$ cat src/rtl/hazard_control_unit.sv
// Pipeline hazard sequencer: load-use, branch flush, mul/div and MEM wait stalls.
// Optional perf counters enabled with HAZARD_PERF_EN.
module hazard_control_unit #(
    parameter int MD_LATENCY  = 4,
    parameter int MEM_TIMEOUT = 255,
    parameter int CNT_W       = 32
) (
    input  logic             clk,
    input  logic             rstN,
    input  logic [4:0]       idRs,
    input  logic [4:0]       idRt,
    input  logic             exMemRead,
    input  logic [4:0]       exRd,
    input  logic             exBranchTaken,
    input  logic             exMdStart,
    input  logic             memReq,
    input  logic             memReady,
    output logic             pcWrite,
    output logic             ifIdWrite,
    output logic             ifIdFlush,
    output logic             idExWrite,
    output logic             idExBubble,
    output logic             exMemWrite,
    output logic             exMemBubble,
    output logic             memWbBubble,
    output logic             mdBusy,
    output logic             memErr,
    output logic [CNT_W-1:0] stallCycles,
    output logic [CNT_W-1:0] flushCount
);

    localparam int MDW  = $clog2(MD_LATENCY + 1);
    localparam int MEMW = $clog2(MEM_TIMEOUT + 1);
    localparam logic [MDW-1:0]  MD_INIT = MDW'(MD_LATENCY - 2);
    localparam logic [MEMW-1:0] MEM_TO  = MEMW'(MEM_TIMEOUT);

    typedef enum logic [1:0] {
        RUN,
        MD_WAIT,
        MEM_WAIT
    } state_e;

    state_e          state_q, state_d;
    logic [MDW-1:0]  mdCnt_q, mdCnt_d;
    logic [MEMW-1:0] memCnt_q, memCnt_d;
    logic            memErr_q, memErr_d;
    logic            loadUse;

    assign loadUse = exMemRead && (exRd != 5'd0) &&
                     ((exRd == idRs) || (exRd == idRt));
    assign memErr  = memErr_q;

    always_ff @(posedge clk) begin
        if (!rstN) begin
            state_q  <= RUN;
            mdCnt_q  <= '0;
            memCnt_q <= '0;
            memErr_q <= 1'b0;
        end else begin
            state_q  <= state_d;
            mdCnt_q  <= mdCnt_d;
            memCnt_q <= memCnt_d;
            memErr_q <= memErr_d;
        end
    end

    always_comb begin
        state_d     = state_q;
        mdCnt_d     = mdCnt_q;
        memCnt_d    = memCnt_q;
        memErr_d    = memErr_q;
        pcWrite     = 1'b1;
        ifIdWrite   = 1'b1;
        ifIdFlush   = 1'b0;
        idExWrite   = 1'b1;
        idExBubble  = 1'b0;
        exMemWrite  = 1'b1;
        exMemBubble = 1'b0;
        memWbBubble = 1'b0;
        mdBusy      = 1'b0;
        if (!rstN) begin
            pcWrite     = 1'b0;
            ifIdWrite   = 1'b0;
            ifIdFlush   = 1'b1;
            idExWrite   = 1'b0;
            idExBubble  = 1'b1;
            exMemWrite  = 1'b0;
            exMemBubble = 1'b1;
            memWbBubble = 1'b1;
        end else begin
            unique case (state_q)
                RUN: begin
                    if (memReq && !memReady) begin
                        pcWrite     = 1'b0;
                        ifIdWrite   = 1'b0;
                        idExWrite   = 1'b0;
                        exMemWrite  = 1'b0;
                        memWbBubble = 1'b1;
                        state_d     = MEM_WAIT;
                        memCnt_d    = MEMW'(1);
                    end else if (exMdStart && (MD_LATENCY > 1)) begin
                        pcWrite     = 1'b0;
                        ifIdWrite   = 1'b0;
                        idExWrite   = 1'b0;
                        exMemBubble = 1'b1;
                        mdBusy      = 1'b1;
                        state_d     = MD_WAIT;
                        mdCnt_d     = MD_INIT;
                    end else if (exBranchTaken) begin
                        ifIdFlush  = 1'b1;
                        idExBubble = 1'b1;
                    end else if (loadUse) begin
                        pcWrite    = 1'b0;
                        ifIdWrite  = 1'b0;
                        idExBubble = 1'b1;
                    end
                end
                MD_WAIT: begin
                    if (mdCnt_q == '0) begin
                        state_d = RUN;
                    end else begin
                        pcWrite     = 1'b0;
                        ifIdWrite   = 1'b0;
                        idExWrite   = 1'b0;
                        exMemBubble = 1'b1;
                        mdBusy      = 1'b1;
                        mdCnt_d     = mdCnt_q - MDW'(1);
                    end
                end
                MEM_WAIT: begin
                    if (memReady) begin
                        state_d  = RUN;
                        memCnt_d = '0;
                    end else if (memCnt_q == MEM_TO) begin
                        // Give up on the access; release so the core can trap.
                        memErr_d = 1'b1;
                        state_d  = RUN;
                        memCnt_d = '0;
                    end else begin
                        pcWrite     = 1'b0;
                        ifIdWrite   = 1'b0;
                        idExWrite   = 1'b0;
                        exMemWrite  = 1'b0;
                        memWbBubble = 1'b1;
                        memCnt_d    = memCnt_q + MEMW'(1);
                    end
                end
                default: state_d = RUN;
            endcase
        end
    end

`ifdef HAZARD_PERF_EN
    logic [CNT_W-1:0] stall_q, stall_d;
    logic [CNT_W-1:0] flush_q, flush_d;

    always_comb begin
        stall_d = stall_q;
        flush_d = flush_q;
        if (!pcWrite && (stall_q != '1)) stall_d = stall_q + CNT_W'(1);
        if (ifIdFlush && (flush_q != '1)) flush_d = flush_q + CNT_W'(1);
    end

    always_ff @(posedge clk) begin
        if (!rstN) begin
            stall_q <= '0;
            flush_q <= '0;
        end else begin
            stall_q <= stall_d;
            flush_q <= flush_d;
        end
    end

    assign stallCycles = stall_q;
    assign flushCount  = flush_q;
`else
    assign stallCycles = '0;
    assign flushCount  = '0;
`endif

endmodule

$ cat config.mk
export PLATFORM = asap7
export DESIGN_NAME = hazard_control_unit
export DESIGN_NICKNAME = d
export VERILOG_FILES = /design/src/rtl/hazard_control_unit.sv
export SDC_FILE = /design/constraint.sdc
export NUM_CORES = 1
export LEC_CHECK = 0
export BUFFER_PORTS_ARGS = -buffer_cell BUFx2_ASAP7_75t_R
export CORE_MARGIN = 1
export CORE_UTILIZATION = 40
export CORNER = BC
export CTS_CLUSTER_DIAMETER = 25
export DETAILED_ROUTE_END_ITERATION = 7
export GPL_TIMING_DRIVEN = 0
export PLACE_DENSITY = 0.8
export SYNTH_ARGS = -nofsm -noshare
export SYNTH_HDL_FRONTEND = slang
export SYNTH_SLANG_ARGS = --single-unit
$ cat constraint.sdc
# times in ps, capacitances in fF
create_clock -name clk -period 180 [get_ports clk]
set_input_delay 9 -clock clk [delete_from_list [all_inputs] [get_ports clk]]
set_output_delay 9 -clock clk [all_outputs]
set_load 1 [all_outputs]
$ cat asap7_excerpts/config.mk
# Some lines of asap7/config.mk
# A value set with ?= is a default, which the design's own settings replace.
export DONT_USE_CELLS          = *x1p*_ASAP7* *xp*_ASAP7*
export DONT_USE_CELLS          += SDF* ICG*
export PLACE_DENSITY ?= 0.60
export MIN_ROUTING_LAYER       ?= M2
export MIN_CLK_ROUTING_LAYER   ?= M4
export MAX_ROUTING_LAYER       ?= M7
$ cat asap7_excerpts/tech.lef
# Some lines of asap7/lef/asap7_tech_1x_201209.lef
LAYER M2
  TYPE ROUTING ;
  DIRECTION HORIZONTAL ;
  WIDTH 0.018 ;
  PITCH 0.045 0.036 ;
END M2
LAYER M3
  TYPE ROUTING ;
  DIRECTION VERTICAL ;
  PITCH 0.036 ;
  WIDTH 0.018 ;
END M3
LAYER M4
  TYPE ROUTING ;
  DIRECTION HORIZONTAL ;
  PITCH 0.048 ;
  WIDTH 0.024 ;
END M4
LAYER M5
  TYPE ROUTING ;
  DIRECTION VERTICAL ;
  PITCH 0.048 ;
  WIDTH 0.024 ;
END M5
LAYER M6
  TYPE ROUTING ;
  DIRECTION HORIZONTAL ;
  PITCH 0.064 ;
  WIDTH 0.032 ;
END M6
LAYER M7
  TYPE ROUTING ;
  DIRECTION VERTICAL ;
  PITCH 0.064 ;
  WIDTH 0.032 ;
  TYPE ROUTING ;
  DIRECTION VERTICAL ;
END M7
# Some lines of asap7/lef/asap7sc7p5t_28_R_1x_220121a.lef
SITE asap7sc7p5t
  CLASS CORE ;
  SIZE 0.054 BY 0.270 ;
END asap7sc7p5t
$ cat asap7_excerpts/setRC.tcl
# Some lines of asap7/setRC.tcl
# kohm/um and fF/um, for estimates until the routed wires are extracted.
set_layer_rc -layer M2 -resistance 4.62311E-02 -capacitance 1.84542E-01
set_layer_rc -layer M3 -resistance 3.63251E-02 -capacitance 1.53955E-01
set_layer_rc -layer M4 -resistance 2.03083E-02 -capacitance 1.89434E-01
set_layer_rc -layer M5 -resistance 1.93005E-02 -capacitance 1.71593E-01
set_layer_rc -layer M6 -resistance 1.18619E-02 -capacitance 1.76146E-01
set_layer_rc -layer M7 -resistance 1.25311E-02 -capacitance 1.47030E-01
set_wire_rc -signal -resistance 3.23151E-02 -capacitance 1.73323E-01
set_wire_rc -clock -resistance 5.13971E-02 -capacitance 1.44549E-01
$ cat asap7_excerpts/cells.lib
/* Excerpt of the cell library that the flow read, with its values unchanged. It holds, for a
   selection of cell families, the type with the most total area after synthesis of the first run.
   It also covers part of the worst setup path after layout of the first run. Some of that path's
   arcs have their delay table, with only the index points near the path's slews and loads. Where
   several tables fit an arc's edges, the slowest sets its delay; tables that set no delay on this
   path are left out. The other tables are samples, cut to their first index points. All files have
   the units and conditions of the first. Everything else is left out. */
/* asap7/lib/NLDM/asap7sc7p5t_AO_RVT_FF_nldm_211120.lib.gz */
library (asap7sc7p5t_AO_RVT_FF_nldm_211120) {
  delay_model : table_lookup;
  capacitive_load_unit (1,ff);
  leakage_power_unit : "1pW";
  time_unit : "1ps";
  voltage_unit : "1V";
  input_threshold_pct_fall : 50;
  input_threshold_pct_rise : 50;
  nom_temperature : 0;
  nom_voltage : 0.77;
  output_threshold_pct_fall : 50;
  output_threshold_pct_rise : 50;
  slew_lower_threshold_pct_fall : 10;
  slew_lower_threshold_pct_rise : 10;
  slew_upper_threshold_pct_fall : 90;
  slew_upper_threshold_pct_rise : 90;
  operating_conditions (PVT_0P77V_0C) {
    process : 1;
    temperature : 0;
    voltage : 0.77;
  }
  lu_table_template (delay_template_7x7_x1) {
    variable_1 : input_net_transition;
    variable_2 : total_output_net_capacitance;
  }
  cell (AOI22x1_ASAP7_75t_R) {
    area : 0.1458;
    pin (Y) {
      direction : output;
      function : "(!A1 * !B1) + (!A1 * !B2) + (!A2 * !B1) + (!A2 * !B2)";
      timing () {
        related_pin : "A1";
        timing_sense : negative_unate;
        timing_type : combinational;
        when : "(A2 * !B1 * B2)";
        cell_rise (delay_template_7x7_x1) {
          index_1 ("10, 20");
          index_2 ("0.72, 1.44, 2.88");
          values ( \
            "10.4653, 12.3534, 16.0783", \
            "13.2401, 15.4422, 19.155" \
          );
        }
      }
    }
    pin (A1) {
      direction : input;
      capacitance : 1.19891;
    }
    pin (A2) {
      direction : input;
      capacitance : 1.33496;
    }
    pin (B1) {
      direction : input;
      capacitance : 1.10319;
    }
    pin (B2) {
      direction : input;
      capacitance : 1.24856;
    }
  }
}
/* asap7/lib/NLDM/asap7sc7p5t_INVBUF_RVT_FF_nldm_220122.lib.gz */
library (asap7sc7p5t_INVBUF_RVT_FF_nldm_211120) {
  lu_table_template (delay_template_7x7_x1) {
    variable_1 : input_net_transition;
    variable_2 : total_output_net_capacitance;
  }
  power_lut_template (power_template_7x7_x1) {
    variable_1 : input_transition_time;
    variable_2 : total_output_net_capacitance;
  }
  cell (BUFx2_ASAP7_75t_R) {
    area : 0.0729;
    leakage_power () {
      value : 86.9786;
    }
    pin (Y) {
      direction : output;
      function : "A";
      internal_power () {
        related_pin : "A";
        rise_power (power_template_7x7_x1) {
          index_1 ("5, 10");
          index_2 ("1.44, 2.88");
          values ( \
            "0.225307, 0.235589", \
            "0.218563, 0.227516" \
          );
        }
      }
    }
    pin (A) {
      direction : input;
      capacitance : 0.577042;
    }
  }
  cell (BUFx3_ASAP7_75t_R) {
    area : 0.08748;
    pin (Y) {
      direction : output;
      function : "A";
      timing () {
        related_pin : "A";
        timing_sense : positive_unate;
        timing_type : combinational;
        cell_rise (delay_template_7x7_x1) {
          index_1 ("5, 10");
          index_2 ("1.44, 2.88");
          values ( \
            "11.5991, 13.2707", \
            "13.1278, 14.7776" \
          );
        }
      }
    }
    pin (A) {
      direction : input;
      capacitance : 0.693513;
    }
  }
}
/* asap7/lib/NLDM/asap7sc7p5t_OA_RVT_FF_nldm_211120.lib.gz */
library (asap7sc7p5t_OA_RVT_FF_nldm_211120) {
  lu_table_template (delay_template_7x7_x1) {
    variable_1 : input_net_transition;
    variable_2 : total_output_net_capacitance;
  }
  cell (OA211x2_ASAP7_75t_R) {
    area : 0.11664;
    leakage_power () {
      value : 109.87;
    }
    pin (Y) {
      direction : output;
      function : "(A1 * B * C) + (A2 * B * C)";
    }
    pin (A1) {
      direction : input;
      capacitance : 0.541166;
    }
    pin (A2) {
      direction : input;
      capacitance : 0.570419;
    }
    pin (B) {
      direction : input;
      capacitance : 0.437017;
    }
    pin (C) {
      direction : input;
      capacitance : 0.447261;
    }
  }
  cell (OA21x2_ASAP7_75t_R) {
    area : 0.10206;
    pin (Y) {
      direction : output;
      function : "(A1 * B) + (A2 * B)";
      timing () {
        related_pin : "A2";
        timing_sense : positive_unate;
        timing_type : combinational;
        cell_rise (delay_template_7x7_x1) {
          index_1 ("10, 20, 40");
          index_2 ("1.44, 2.88, 5.76");
          values ( \
            "16.5926, 19.1316, 23.4977", \
            "19.3188, 21.8512, 26.2193", \
            "23.0486, 25.6471, 30.0836" \
          );
        }
      }
    }
    pin (A1) {
      direction : input;
      capacitance : 0.618357;
    }
    pin (A2) {
      direction : input;
      capacitance : 0.64849;
    }
    pin (B) {
      direction : input;
      capacitance : 0.636321;
    }
  }
}
/* asap7/lib/NLDM/asap7sc7p5t_SIMPLE_RVT_FF_nldm_211120.lib.gz */
library (asap7sc7p5t_SIMPLE_RVT_FF_nldm_250407) {
  lu_table_template (delay_template_7x7) {
    variable_1 : input_net_transition;
    variable_2 : total_output_net_capacitance;
  }
  cell (AND2x2_ASAP7_75t_R) {
    area : 0.08748;
    cell_leakage_power : 91.3895;
    leakage_power () {
      value : 91.3895;
    }
    pin (Y) {
      direction : output;
      function : "(A * B)";
    }
    pin (A) {
      direction : input;
      capacitance : 0.565527;
    }
    pin (B) {
      direction : input;
      capacitance : 0.577011;
    }
  }
  cell (OR3x2_ASAP7_75t_R) {
    area : 0.10206;
    pin (Y) {
      direction : output;
      function : "(A) + (B) + (C)";
      timing () {
        related_pin : "B";
        timing_sense : positive_unate;
        timing_type : combinational;
        cell_fall (delay_template_7x7) {
          index_1 ("5, 10, 20");
          index_2 ("1.44, 2.88, 5.76");
          values ( \
            "23.9023, 26.8267, 31.5432", \
            "24.965, 27.8852, 32.607", \
            "27.2098, 30.1221, 34.8466" \
          );
        }
      }
    }
    pin (A) {
      direction : input;
      capacitance : 0.654571;
    }
    pin (B) {
      direction : input;
      capacitance : 0.613134;
    }
    pin (C) {
      direction : input;
      capacitance : 0.643408;
    }
  }
  cell (XOR2x2_ASAP7_75t_R) {
    area : 0.16038;
    cell_leakage_power : 157.72;
    leakage_power () {
      value : 157.72;
    }
    pin (Y) {
      direction : output;
      function : "(A * !B) + (!A * B)";
    }
    pin (A) {
      direction : input;
      capacitance : 0.995826;
    }
    pin (B) {
      direction : input;
      capacitance : 1.08174;
    }
  }
}
/* asap7/lib/NLDM/asap7sc7p5t_SEQ_RVT_FF_nldm_220123.lib */
library (asap7sc7p5t_SEQ_RVT_FF_nldm_220123) {
  lu_table_template (delay_template_7x7) {
    variable_1 : input_net_transition;
    variable_2 : total_output_net_capacitance;
  }
  power_lut_template (passive_power_template_7x1) {
    variable_1 : input_transition_time;
  }
  cell (DFFHQNx1_ASAP7_75t_R) {
    area : 0.2916;
    leakage_power () {
      value : 150.698;
    }
    pin (QN) {
      direction : output;
      function : "IQN";
      timing () {
        related_pin : "CLK";
        timing_sense : non_unate;
        timing_type : rising_edge;
        cell_fall (delay_template_7x7) {
          index_1 ("10, 20");
          index_2 ("1.44, 2.88, 5.76, 11.52");
          values ( \
            "37.3171, 43.095, 51.954, 66.7169", \
            "40.0331, 45.8049, 54.6668, 69.46" \
          );
        }
      }
    }
    pin (CLK) {
      direction : input;
      capacitance : 0.52201;
      internal_power () {
        when : "(!D * !QN)";
        fall_power (passive_power_template_7x1) {
          index_1 ("5, 10, 20");
          values ( \
            "0.729938, 0.724046, 0.718802" \
          );
        }
      }
    }
    pin (D) {
      direction : input;
      capacitance : 0.62135;
    }
    ff (IQN,IQNN) {
      clocked_on : "CLK";
      next_state : "!D";
    }
  }
}
### The excerpt's cells in the synthesized netlist of the first run

Instances and area:

| library cell | count | total area (um^2) |
|---|---|---|
| BUFx2 | 68 | 4.957 |
| DFFHQNx1 | 14 | 4.082 |
| XOR2x2 | 11 | 1.764 |
| OA211x2 | 7 | 0.816 |
| AND2x2 | 9 | 0.787 |
| OA21x2 | 7 | 0.714 |
| OR3x2 | 2 | 0.204 |
| AOI22x1 | 1 | 0.146 |
| types not in the excerpt (14) | 57 | 4.811 |
| total | 176 | 18.283 |

### Worst setup path after layout of the first run, arc by arc

Loads are pin plus wire capacitance. Wire resistance can move a delay away from a plain table lookup.

| start of the path | value |
|---|---|
| kind | reg2out |
| launch clock arrival | 31.9 ps |

Arcs:

| library cell | arc | edge in and out | input wire delay (ps) | input transition (ps) | load (fF) | cell delay (ps) | output arrival (ps) |
|---|---|---|---|---|---|---|---|
| DFFHQNx1 | CLK to QN | rise to fall | 0.0 | 19.5 | 3.05 | 46.1 | 78.0 |
| OR4x1 | B to Y | fall to fall | 0.4 | 26.1 | 1.52 | 31.1 | 109.5 |
| OR3x2 | B to Y | fall to fall | 0.1 | 14.4 | 2.53 | 28.0 | 137.7 |
| AOI22x1 | A1 to Y | fall to rise | 0.3 | 13.2 | 1.55 | 13.6 | 151.5 |
| OA21x2 | A2 to Y | rise to rise | 0.2 | 17.6 | 2.02 | 19.6 | 171.3 |
| AND2x4 | A to Y | rise to rise | 0.3 | 10.8 | 1.65 | 14.2 | 185.7 |
| BUFx3 | A to Y | rise to rise | 0.2 | 6.4 | 0.79 | 11.3 | 197.2 |
| BUFx3 | A to Y | rise to rise | 0.1 | 5.0 | 1.20 | 11.3 | 208.6 |

| end of the path | value |
|---|---|
| arrival | 208.7 ps |
| data required time | 171.0 ps |
| setup slack | -37.7 ps |

==> metrics.md, run 1 <==
| Metric | Value |
|---|---|
| Wirelength per Cell | 1.23 µm |
| Leading area contributor after synthesis | BUFx2 |
| Share of post-route cells with drive strength above 1 | 55.8% |
| Top cell type's share of synthesized area | 27.1% |
| Die footprint | 76.7 µm² |
| WS Path Type | flop to primary output |
| Most frequent cells in the layout | 95 x BUFx2, 64 x TIELOx1, 21 x BUFx3 |
| Worst skew pair latency | 32 ps |
| Biggest cell delay along the critical path | 46 ps |
| DP Wirelength | 333 µm |
| Grt ovf | 0 |
| Crit-path slowest cell | DFFHQNx1 |
| RSZ-0062 raised after global routing | true |
| Worst setup SP type | flop |
| Rows | 24 |
| Final Skew | 1.83 ps |
| First-pass GRT wire length | 656 µm |
| Worst Hold Class | primary input to flop |
| Die width | 8.76 µm |
| Router iterations before antenna repair | 4 |
| Final setup margin | -37.7 ps |
| CTS tree | built |
| Clk sinks | 14 |
| Hold Violations, Final | 0 |
| IO buf count | 31 |
| Synth-to-layout area growth | 48.8% |
| Slew Viols, Final | 0 |
| H-tree Lvls | 1 |
| Crit path top cell by count | BUFx3 |
| Routed via count | 1634 |
| Synthesized area per cell | 0.104 µm² |
| Initial DRC count | 6 |
| Core ar. | 43.4 µm² |
| Initial Utilization | 42.1% |
| Peak VDD IR | 2.52 mV |
| CP Cell Sequence | OR4x1 -> OR3x2 -> AOI22x1 -> OA21x2 -> AND2x4 -> BUFx3 -> BUFx3 |
| Fmax | 4.59 GHz |
| Post-Syn Area | 18.3 µm² |
| Antenna fix cells | 0 |
| Design Power | 0.341 mW |
| Worst slew margin | 86.4% |
| I/O pins | 96 |
| Cts bufs inserted | 3 |
| Sum of buffers and inverters on the critical path | 2 |
| Crit-path max FO | 4 |
| Most common cell after layout, fill and taps aside | BUFx2 |
| DR DRC count | 0 |
| Final setup violation count | 12 |
| Die Ht | 8.76 µm |
| Maxcap violations | 0 |
| Post-Route WL | 419 µm |
| Placer Congestion | 0.513 |
| Root Buffer | BUFx2 |
| Fill count | 259 |
| Failing checks | negative setup slack |
| Nets | 315 |
| Final setup TNS | -232 ps |
| Pin count of the biggest net entering global routing | 11 |
| Antenna viol nets, final | 0 |
| Delay-heaviest family, CP | simple AND/OR/NAND/NOR gates |
| Post-synthesis sequential area ratio | 22.3% |
| Fin crit share | 121% |
| GRT Total Usage | 6.70% |
| Yosys warns | 1 |
| Post-Syn Instances | 176 |
| Min cycle time layout | 218 ps |
| Worst-path clk slew | 20 ps |
| CP Data Arrival Time | 209 ps |
| Post-Place Cell Area | 24.7 µm² |
| Netlist cell types | 22 |
| Final instance area | 27.2 µm² |
| Vias in the first global route | 1598 |
| Worst EP required | 171 ps |
| CTS max path bufs | 2 |
| Tightest Pin Transition | 43.4 ps |
| Yosys reg bits | 14 |
| Leak | 18.8 nW |
| Power density over the cells | 12500 nW/µm² |
| Crit path capture type | primary output |
| Avg Vias per Cell | 4.81 |
| Outcome | finished with violations |
| Most area-consuming cells after synthesis | BUFx2 27%, DFFHQNx1 22%, XOR2x2 9.6% |
[synth_stat cells (all sizes together)]
master and number:
AND2 9, AND3 5, AO21 4, AOI21 2, AOI22 1, BUF 68, DFFHQN 14, INV 13
NAND2 7, NOR2 5, OA21 7, OA211 7, OAI21 4, OR2 2, OR3 5, OR4 7
OR5 4, TIELO 1, XOR2 11
[worst min-delay path: cells and delay by family]
kind	cells	cell delay, ps
AO/OA/AOI/OAI	1	9
buffers and inverters	2	28
[final timing paths]
path	start	end	slack [ps]	cells after the start
worst max-delay path	memCnt_q[4]	pcWrite	-38	7
worst min register to register	memErr	memErr	37	1
worst min-delay path	rstN	memErr	0.9	3
worst max register to register	memCnt_q[4]	memCnt_q[2]	-25	8
[what timing repair did]
item	4_1_cts	5_1_grt
setup endpoints to repair	11	14
resized for setup	16	5
setup buffers	16	4
hold buffers	1	0
endpoints found under the hold margin	1	0
pin swaps	12	10
[sequential cells by signal, summed over array words and instances, names as in the netlist]
signal    cells
memCnt_q      8
memErr        1
state_q       2
mdCnt_q       3
[area by class of cell]
type	instances	area, µm²	share of cell area (%)
multi-input cells	80	8.86	32.6
plain buffers	67	4.91	18.1
repair buffers	50	4.21	15.5
flip-flops and latches	14	4.11	15.1
tie cells	64	2.80	10.3
well taps	48	1.40	5.14
inverters	13	0.569	2.09
clock buffers	4	0.335	1.23
[kinds of logic after synthesis]
group,synth area share [%]
AND/OR/NAND/NOR,22.6
other,0.239
XOR/XNOR,9.65
AO/OA/AOI/OAI,14.9
flip-flops,22.3
buffers and inverters,30.2
[routing by layer]
layer	vias to the layer above	GRT usage, %	wire length [µm]
M7	-	0	0
M6	2	0	0
M5	2	3.98	31
M4	53	5.79	86
M3	152	12.6	181
M2	743	10.8	119
M1	682	-	-
[report_power, final]
group	internal (mW)	switching [mW]	total (mW)	leakage, nW
clock network	0.0359	0.0411	0.0770	0.217
registers	0.121	0.00260	0.124	2.38
logic	0.0826	0.0579	0.141	16.2
[through the flow]
step / util (%) / std cells / setup WS, ps / hold WS [ps]
global placement: 56.9 / 318 / -18.4 / 34.4
detailed placement: 56.9 / 318 / -18.2 / 34.7
floorplan: - / 239 / -0.472 / 16.6
CTS: 62.3 / 339 / -36.9 / 0.853
finish: 62.7 / 340 / -37.7 / 0.912
global route: 62.7 / 340 / -42.4 / 2.05
(Power assumes the default switching activity.)
==> inputs of run 2 (changes only) <==
--- a/config.mk
+++ b/config.mk
@@ -6,13 +6,14 @@
 export NUM_CORES = 1
 export LEC_CHECK = 0
 export BUFFER_PORTS_ARGS = -buffer_cell BUFx2_ASAP7_75t_R
-export CORE_MARGIN = 1
+export CORE_MARGIN = 1.5
 export CORE_UTILIZATION = 40
 export CORNER = BC
 export CTS_CLUSTER_DIAMETER = 25
 export DETAILED_ROUTE_END_ITERATION = 7
 export GPL_TIMING_DRIVEN = 0
 export PLACE_DENSITY = 0.8
+export SKIP_LAST_GASP = 1
 export SYNTH_ARGS = -nofsm -noshare
 export SYNTH_HDL_FRONTEND = slang
 export SYNTH_SLANG_ARGS = --single-unit
==> run 2 against run 1 <==
  * The flow still finishes with violations (negative setup slack)
  * Die area is 24% higher
  * Setup slack better by 4.9 ps
  * Global-route usage fell by 0.78 points
  * Count of clock-buffer cells in the layout shrank 1
  * Design area fell by 0.86%
==> metrics.md, run 2 (same netlist as run 1, synthesis figures left out) <==
| Metric | Value |
|---|---|
| Outcome | finished with violations (unchanged) |
| Failing checks | negative setup slack (unchanged) |
| Routed via count | 1555 (was 1634) |
| Peak VDD IR | 2.25 mV (was 2.52 mV) |
| Final setup TNS | -171 ps (was -232 ps) |
| Die Ht | 9.76 µm (was 8.76 µm) |
| Cts bufs inserted | 3 (unchanged) |
| Core ar. | 43.4 µm² (unchanged) |
| Worst setup SP type | flop (unchanged) |
| Crit path top cell by count | BUFx3 (unchanged) |
| Antenna viol nets, final | 0 (unchanged) |
| Crit-path slowest cell | DFFHQNx1 (unchanged) |
| Leak | 18.6 nW (was 18.8 nW) |
| Reg with most FFs | memCnt_q (unchanged) |
| Initial DRC count | 7 (was 6) |
| RSZ-0062 raised after global routing | true (unchanged) |
| Die footprint | 95.3 µm² (was 76.7 µm²) |
| H-tree Lvls | 1 (unchanged) |
| Placer Congestion | 0.516 (was 0.513) |
| Die width | 9.76 µm (was 8.76 µm) |
| Critical R2R Launch | memCnt_q[6] (was memCnt_q[4]) |
| DR DRC count | 0 (unchanged) |
| IO buf count | 31 (unchanged) |
| Biggest cell delay along the critical path | 43 ps (was 46 ps) |
| Slew Viols, Final | 0 (unchanged) |
| I/O pins | 96 (unchanged) |
| Wirelength per Cell | 1.33 µm (was 1.23 µm) |
| Share of post-route cells with drive strength above 1 | 55.5% (was 55.8%) |
| Min cycle time layout | 213 ps (was 218 ps) |
| Power density over the cells | 11900 nW/µm² (was 12500 nW/µm²) |
| Hold_ws | 2.73 ps (was 0.912 ps) |
| Maxcap violations | 0 (unchanged) |
| Antenna fix cells | 0 (unchanged) |
| Crit path launch | memCnt_q[6] (was memCnt_q[4]) |
| Fmax | 4.70 GHz (was 4.59 GHz) |
| Crit path capture type | primary output (unchanged) |
| Clk sinks | 14 (unchanged) |
| Max FFs per register | 8 (unchanged) |
| Nets | 314 (was 315) |
| Rows | 24 (unchanged) |
| Hold_sp | rstN (unchanged) |
| Design Power | 0.322 mW (was 0.341 mW) |
| CP Data Arrival Time | 204 ps (was 209 ps) |
| DP Wirelength | 379 µm (was 333 µm) |
| Worst skew pair latency | 31 ps (was 32 ps) |
| Worst Hold Class | primary input to flop (unchanged) |
| Largest regs | memCnt_q (8), mdCnt_q (3), state_q (2) (unchanged) |
| Flop2flop setup slack | -19 ps (was -25 ps) |
| Router iterations before antenna repair | 2 (was 4) |
| First-pass GRT wire length | 727 µm (was 656 µm) |
| Crit-path max FO | 2 (was 4) |
| Root Buffer | BUFx2 (unchanged) |
| Final Skew | 1.74 ps (was 1.83 ps) |
| Vias in the first global route | 1564 (was 1598) |
| R2r worst-path depth | 8 (unchanged) |
| WS Path Type | flop to primary output (unchanged) |
| Avg Vias per Cell | 4.60 (was 4.81) |
| CTS max path bufs | 2 (unchanged) |
| Synth-to-layout area growth | 47.5% (was 48.8%) |
| Hold Violations, Final | 0 (unchanged) |
| Fin crit share | 118% (was 121%) |
| Worst EP required | 171 ps (about the same) |
| Initial Utilization | 42.1% (unchanged) |
| Final setup violation count | 12 (unchanged) |
| Grt ovf | 0 (unchanged) |
| Post-Route WL | 449 µm (was 419 µm) |
| Final setup margin | -32.7 ps (was -37.7 ps) |
| CP Cell Sequence | OR4x1 -> OR3x2 -> AOI22x1 -> OA21x2 -> AND2x4 -> BUFx3 -> BUFx3 (unchanged) |
| Hold Path Stages | 3 (unchanged) |
| Worst-path clk slew | 18 ps (was 20 ps) |
| FF-to-FF End | memCnt_q[2] (unchanged) |
| Most common cell after layout, fill and taps aside | BUFx2 (unchanged) |
| GRT Total Usage | 5.92% (was 6.70%) |
| WHS Endpoint | memCnt_q[4] (was memErr) |
| Worst slew margin | 86.0% (was 86.4%) |
| Pin count of the biggest net entering global routing | 11 (unchanged) |
| Tightest Pin Transition | 44.9 ps (was 43.4 ps) |
| CTS tree | built (unchanged) |
| Most frequent cells in the layout | 97 x BUFx2, 64 x TIELOx1, 18 x BUFx3 (was 95 x BUFx2, 64 x TIELOx1, 21 x BUFx3) |
-- run 2: worst max-delay path, delay by kind of cell, from the launching register on --
| kind | cells | cell delay (ps) |
|---|---|---|
| AND/OR/NAND/NOR | 3 | 72 |
| flip-flops | 1 | 43 |
| AO/OA/AOI/OAI | 2 | 34 |
| buffers and inverters | 2 | 23 |
-- run 2: where the power goes --
group	leakage, nW	internal (mW)	switching (mW)
Clock	0.130	0.0227	0.0376
Combinational	16.1	0.0803	0.0573
Sequential	2.38	0.121	0.00256
Total	18.6	0.224	0.0975
-- run 2: worst max-delay path by stage --
stage,cells after the start,slack (ps),to
4_1_cts,7,-33,pcWrite
6_report,7,-33,pcWrite
2_1_floorplan,5,-0.5,memCnt_q[2]
3_3_place_gp,7,-18,pcWrite
3_5_place_dp,7,-18,pcWrite
5_1_grt,7,-38,pcWrite
-- run 2: through the flow --
stage	area [µm²]	setup slack (ps)	utilization, %	instances
2_1_floorplan	21.0	-0.472	-	239
3_3_place_gp	24.7	-18.3	56.9	318
3_5_place_dp	24.7	-17.8	56.9	318
4_1_cts	26.9	-32.7	62.0	338
5_1_grt	27.0	-38.1	62.2	338
6_report	27.0	-32.7	62.2	338
-- run 2: repair_timing --
action / in CTS / in global routing
endpoints found under the setup margin: 10 / 14
gates resized for setup: 16 / 2
setup buffers: 16 / 2
endpoints found under the hold margin: 1 / 0
hold buffers: 1 / 0
pin swaps: 9 / 12
-- run 2: area by class of cell --
| cell class | count | area, µm² |
|---|---|---|
| clock buffer | 3 | 0.219 |
| inverter | 13 | 0.569 |
| sequential | 14 | 4.11 |
| tie | 64 | 2.80 |
| multi-input combinational | 80 | 8.86 |
| fill | 238 | 16.4 |
| timing repair buffer | 49 | 4.10 |
| buffer | 67 | 4.91 |
| tap | 48 | 1.40 |
-- run 2: layer usage --
| metal | wire [µm] | track usage (%) | vias to the layer above |
|---|---|---|---|
| M5 | 32 | 3.34 | 0 |
| M6 | 0 | 0 | 0 |
| M4 | 71 | 4.48 | 45 |
| M7 | 0 | 0 | - |
| M2 | 150 | 10.6 | 702 |
| M1 | - | - | 679 |
| M3 | 195 | 10.8 | 129 |
==> inputs of run 3 (changes only) <==
--- a/config.mk
+++ b/config.mk
@@ -13,6 +13,7 @@
 export DETAILED_ROUTE_END_ITERATION = 7
 export GPL_TIMING_DRIVEN = 0
 export PLACE_DENSITY = 0.8
+export SKIP_CTS_REPAIR_TIMING = 1
 export SKIP_LAST_GASP = 1
 export SYNTH_ARGS = -nofsm -noshare
 export SYNTH_HDL_FRONTEND = slang
==> run 3 against run 2 <==
  * The run still ends with negative setup slack unresolved
  * Global-route usage decreased by 0.50 points
  * Clock skew decreased by 0.074 ps
  * Die area unchanged
  * Sequential power about the same
  * Via count decreased by 0.13%
  * Critical path depth unchanged
  * Count of clock-buffer cells in the layout unchanged
  * Critical path type unchanged
==> metrics.md, run 3 (same netlist as run 1, synthesis figures left out) <==
| Metric | Value |
|---|---|
| Outcome | finished with violations (unchanged) |
| Failing checks | negative setup slack (unchanged) |
| Peak VDD IR | 2.94 mV (was 2.25 mV) |
| Power density over the cells | 12000 nW/µm² (was 11900 nW/µm²) |
| Most frequent cells in the layout | 97 x BUFx2, 64 x TIELOx1, 23 x BUFx3 (was 97 x BUFx2, 64 x TIELOx1, 18 x BUFx3) |
| Max FFs per register | 8 (unchanged) |
| Clk sinks | 14 (unchanged) |
| Vias in the first global route | 1426 (was 1564) |
| Sum of buffers and inverters on the critical path | 2 (unchanged) |
| CTS tree | built (unchanged) |
| Worst setup SP type | flop (unchanged) |
| H-tree Lvls | 1 (unchanged) |
| Post-Route WL | 450 µm (was 449 µm) |
| RSZ-0062 raised after global routing | true (unchanged) |
| Die width | 9.76 µm (unchanged) |
| First-pass GRT wire length | 670 µm (was 727 µm) |
| Dpl ws | -17.8 ps (unchanged) |
| Most common cell after layout, fill and taps aside | BUFx2 (unchanged) |
| CP Cell Sequence | OR3x2 -> OR3x2 -> AOI22x1 -> OA21x2 -> AND2x4 -> BUFx3 -> BUFx3 (was OR4x1 -> OR3x2 -> AOI22x1 -> OA21x2 -> AND2x4 -> BUFx3 -> BUFx3) |
| Fin crit share | 125% (was 118%) |
| Cell Int Power | 0.227 mW (was 0.224 mW) |
| Final Util | 62.3% (was 62.2%) |
| Worst EP required | 171 ps (about the same) |
| Top layer in use | M5 (unchanged) |
| Crit-path max FO | 4 (was 2) |
| Delay-heaviest family, CP | simple AND/OR/NAND/NOR gates (unchanged) |
| Final setup TNS | -155 ps (was -171 ps) |
| Placer Congestion | 0.516 (unchanged) |
| Final Skew | 1.67 ps (was 1.74 ps) |
| Initial DRC count | 8 (was 7) |
| Reg with most FFs | memCnt_q (unchanged) |
| Switch share | 30.1% (was 30.3%) |
| DR DRC count | 0 (unchanged) |
| Synth-to-layout area growth | 47.9% (was 47.5%) |
| Rows | 24 (unchanged) |
| Final setup violation count | 6 (was 12) |
| WL M4 | 67 µm (was 71 µm) |
| Hold_ws | 2.83 ps (was 2.73 ps) |
| Final setup margin | -45.2 ps (was -32.7 ps) |
| Biggest cell delay along the critical path | 48 ps (was 43 ps) |
| DP Wirelength | 379 µm (unchanged) |
| Critical R2R Launch | memCnt_q[0] (was memCnt_q[6]) |
| Hold_sp | rstN (unchanged) |
| Die Ht | 9.76 µm (unchanged) |
| Wirelength per Cell | 1.32 µm (was 1.33 µm) |
| Fmax | 4.44 GHz (was 4.70 GHz) |
| Switching power | 0.0978 mW (was 0.0975 mW) |
| Avg Vias per Cell | 4.57 (was 4.60) |
| Pin count of the biggest net entering global routing | 11 (unchanged) |
| Die footprint | 95.3 µm² (unchanged) |
| Root Buffer | BUFx2 (unchanged) |
| Comb power frac | 43.1% (was 42.8%) |
| Largest regs | memCnt_q (8), mdCnt_q (3), state_q (2) (unchanged) |
| Share of post-route cells with drive strength above 1 | 56.5% (was 55.5%) |
| Leak | 18.5 nW (was 18.6 nW) |
| Antenna fix cells | 0 (unchanged) |
| Maxcap violations | 0 (unchanged) |
| I/O pins | 96 (unchanged) |
| Cts bufs inserted | 3 (unchanged) |
| Nets | 316 (was 314) |
| IO buf count | 31 (unchanged) |
| Grt ovf | 0 (unchanged) |
| Part of the power in registers | 38.4% (was 38.5%) |
| CTS max path bufs | 2 (unchanged) |
| Worst slew margin | 86.2% (was 86.0%) |
| Hold Violations, Final | 0 (unchanged) |
| Routed length on M3 | 199 µm (was 195 µm) |
| Worst skew pair latency | 31 ps (about the same) |
| Initial Utilization | 42.1% (unchanged) |
| DRT M2 WL | 153 µm (was 150 µm) |
| Router iterations before antenna repair | 3 (was 2) |
| Slew Viols, Final | 0 (unchanged) |
| WS Path Type | flop to primary output (unchanged) |
| Core ar. | 43.4 µm² (unchanged) |
| Crit-path slowest cell | DFFHQNx2 (was DFFHQNx1) |
| Routed via count | 1553 (was 1555) |
| Tightest Pin Transition | 44.1 ps (was 44.9 ps) |
| Worst-path clk slew | 18 ps (about the same) |
| Clk pwr share | 18.4% (was 18.7%) |
| Antenna viol nets, final | 0 (unchanged) |
| Crit path launch | memCnt_q[0] (was memCnt_q[6]) |
| CP Data Arrival Time | 216 ps (was 204 ps) |
| Crit path capture type | primary output (unchanged) |
| Fill count | 234 (was 238) |
| GRT Total Usage | 5.42% (was 5.92%) |
| Min cycle time layout | 225 ps (was 213 ps) |
| Worst Hold Class | primary input to flop (unchanged) |
[run 3: cell count changes in the layout (fill, tap and decap cells not counted)]
cell | previous run | this run
AND2x2 | 7 | 8
AND2x4 | 2 | 1
AND3x1 | 4 | 3
AND3x4 | 1 | 2
BUFx3 | 18 | 23
BUFx6f | 4 | 1
DFFHQNx1 | 12 | 11
DFFHQNx2 | 2 | 3
[run 3: per-layer routing]
metal,vias up,global-route usage [%]
M7,-,0
M4,44,4.53
M6,0,0
M3,121,9.48
M1,683,-
M5,0,3.08
M2,705,9.81
[run 3: worst paths after layout]
kind | to | slack [ps] | cells past startpoint
hold reg to reg | memErr | 37 | 1
setup / recovery | pcWrite | -45 | 7
setup reg to reg | memCnt_q[4] | -2 | 6
hold / removal | memCnt_q[4] | 3 | 3
[run 3: layout make-up]
class,count,area [µm²],share of cell area (%)
Buffer,68,5.04,18.7
Clock buffer,3,0.219,0.809
Tie cell,64,2.80,10.4
Inverter,13,0.569,2.10
Multi-Input combinational cell,80,8.92,33.0
Sequential cell,14,4.13,15.3
Tap cell,48,1.40,5.18
Timing Repair Buffer,50,3.97,14.7
[run 3: stage by stage]
stage / total power, mW / cells / area (µm²)
after floorplan: 0.225 / 239 / 21.0
after global placement: 0.250 / 318 / 24.7
after detailed placement: 0.250 / 318 / 24.7
after CTS: 0.306 / 321 / 24.9
after global routing: 0.336 / 340 / 27.0
final: 0.325 / 340 / 27.0
[run 3: worst register-to-register path, delay by kind of cell (launching register included)]
family                 cells  stage delay [ps]
buffers and inverters      2               29
flip-flops                 1               48
AND/OR/NAND/NOR            3               86
AO/OA/AOI/OAI              1                9
[run 3: power by group through the flow]
stage / clock network [mW] / logic [mW] / registers [mW]
final: 0.0598 / 0.140 / 0.125
after global routing: 0.0631 / 0.148 / 0.125
after CTS: 0.0600 / 0.121 / 0.125
after detailed placement: 0 / 0.121 / 0.129
after global placement: 0 / 0.120 / 0.129
after floorplan: 0 / 0.0965 / 0.129
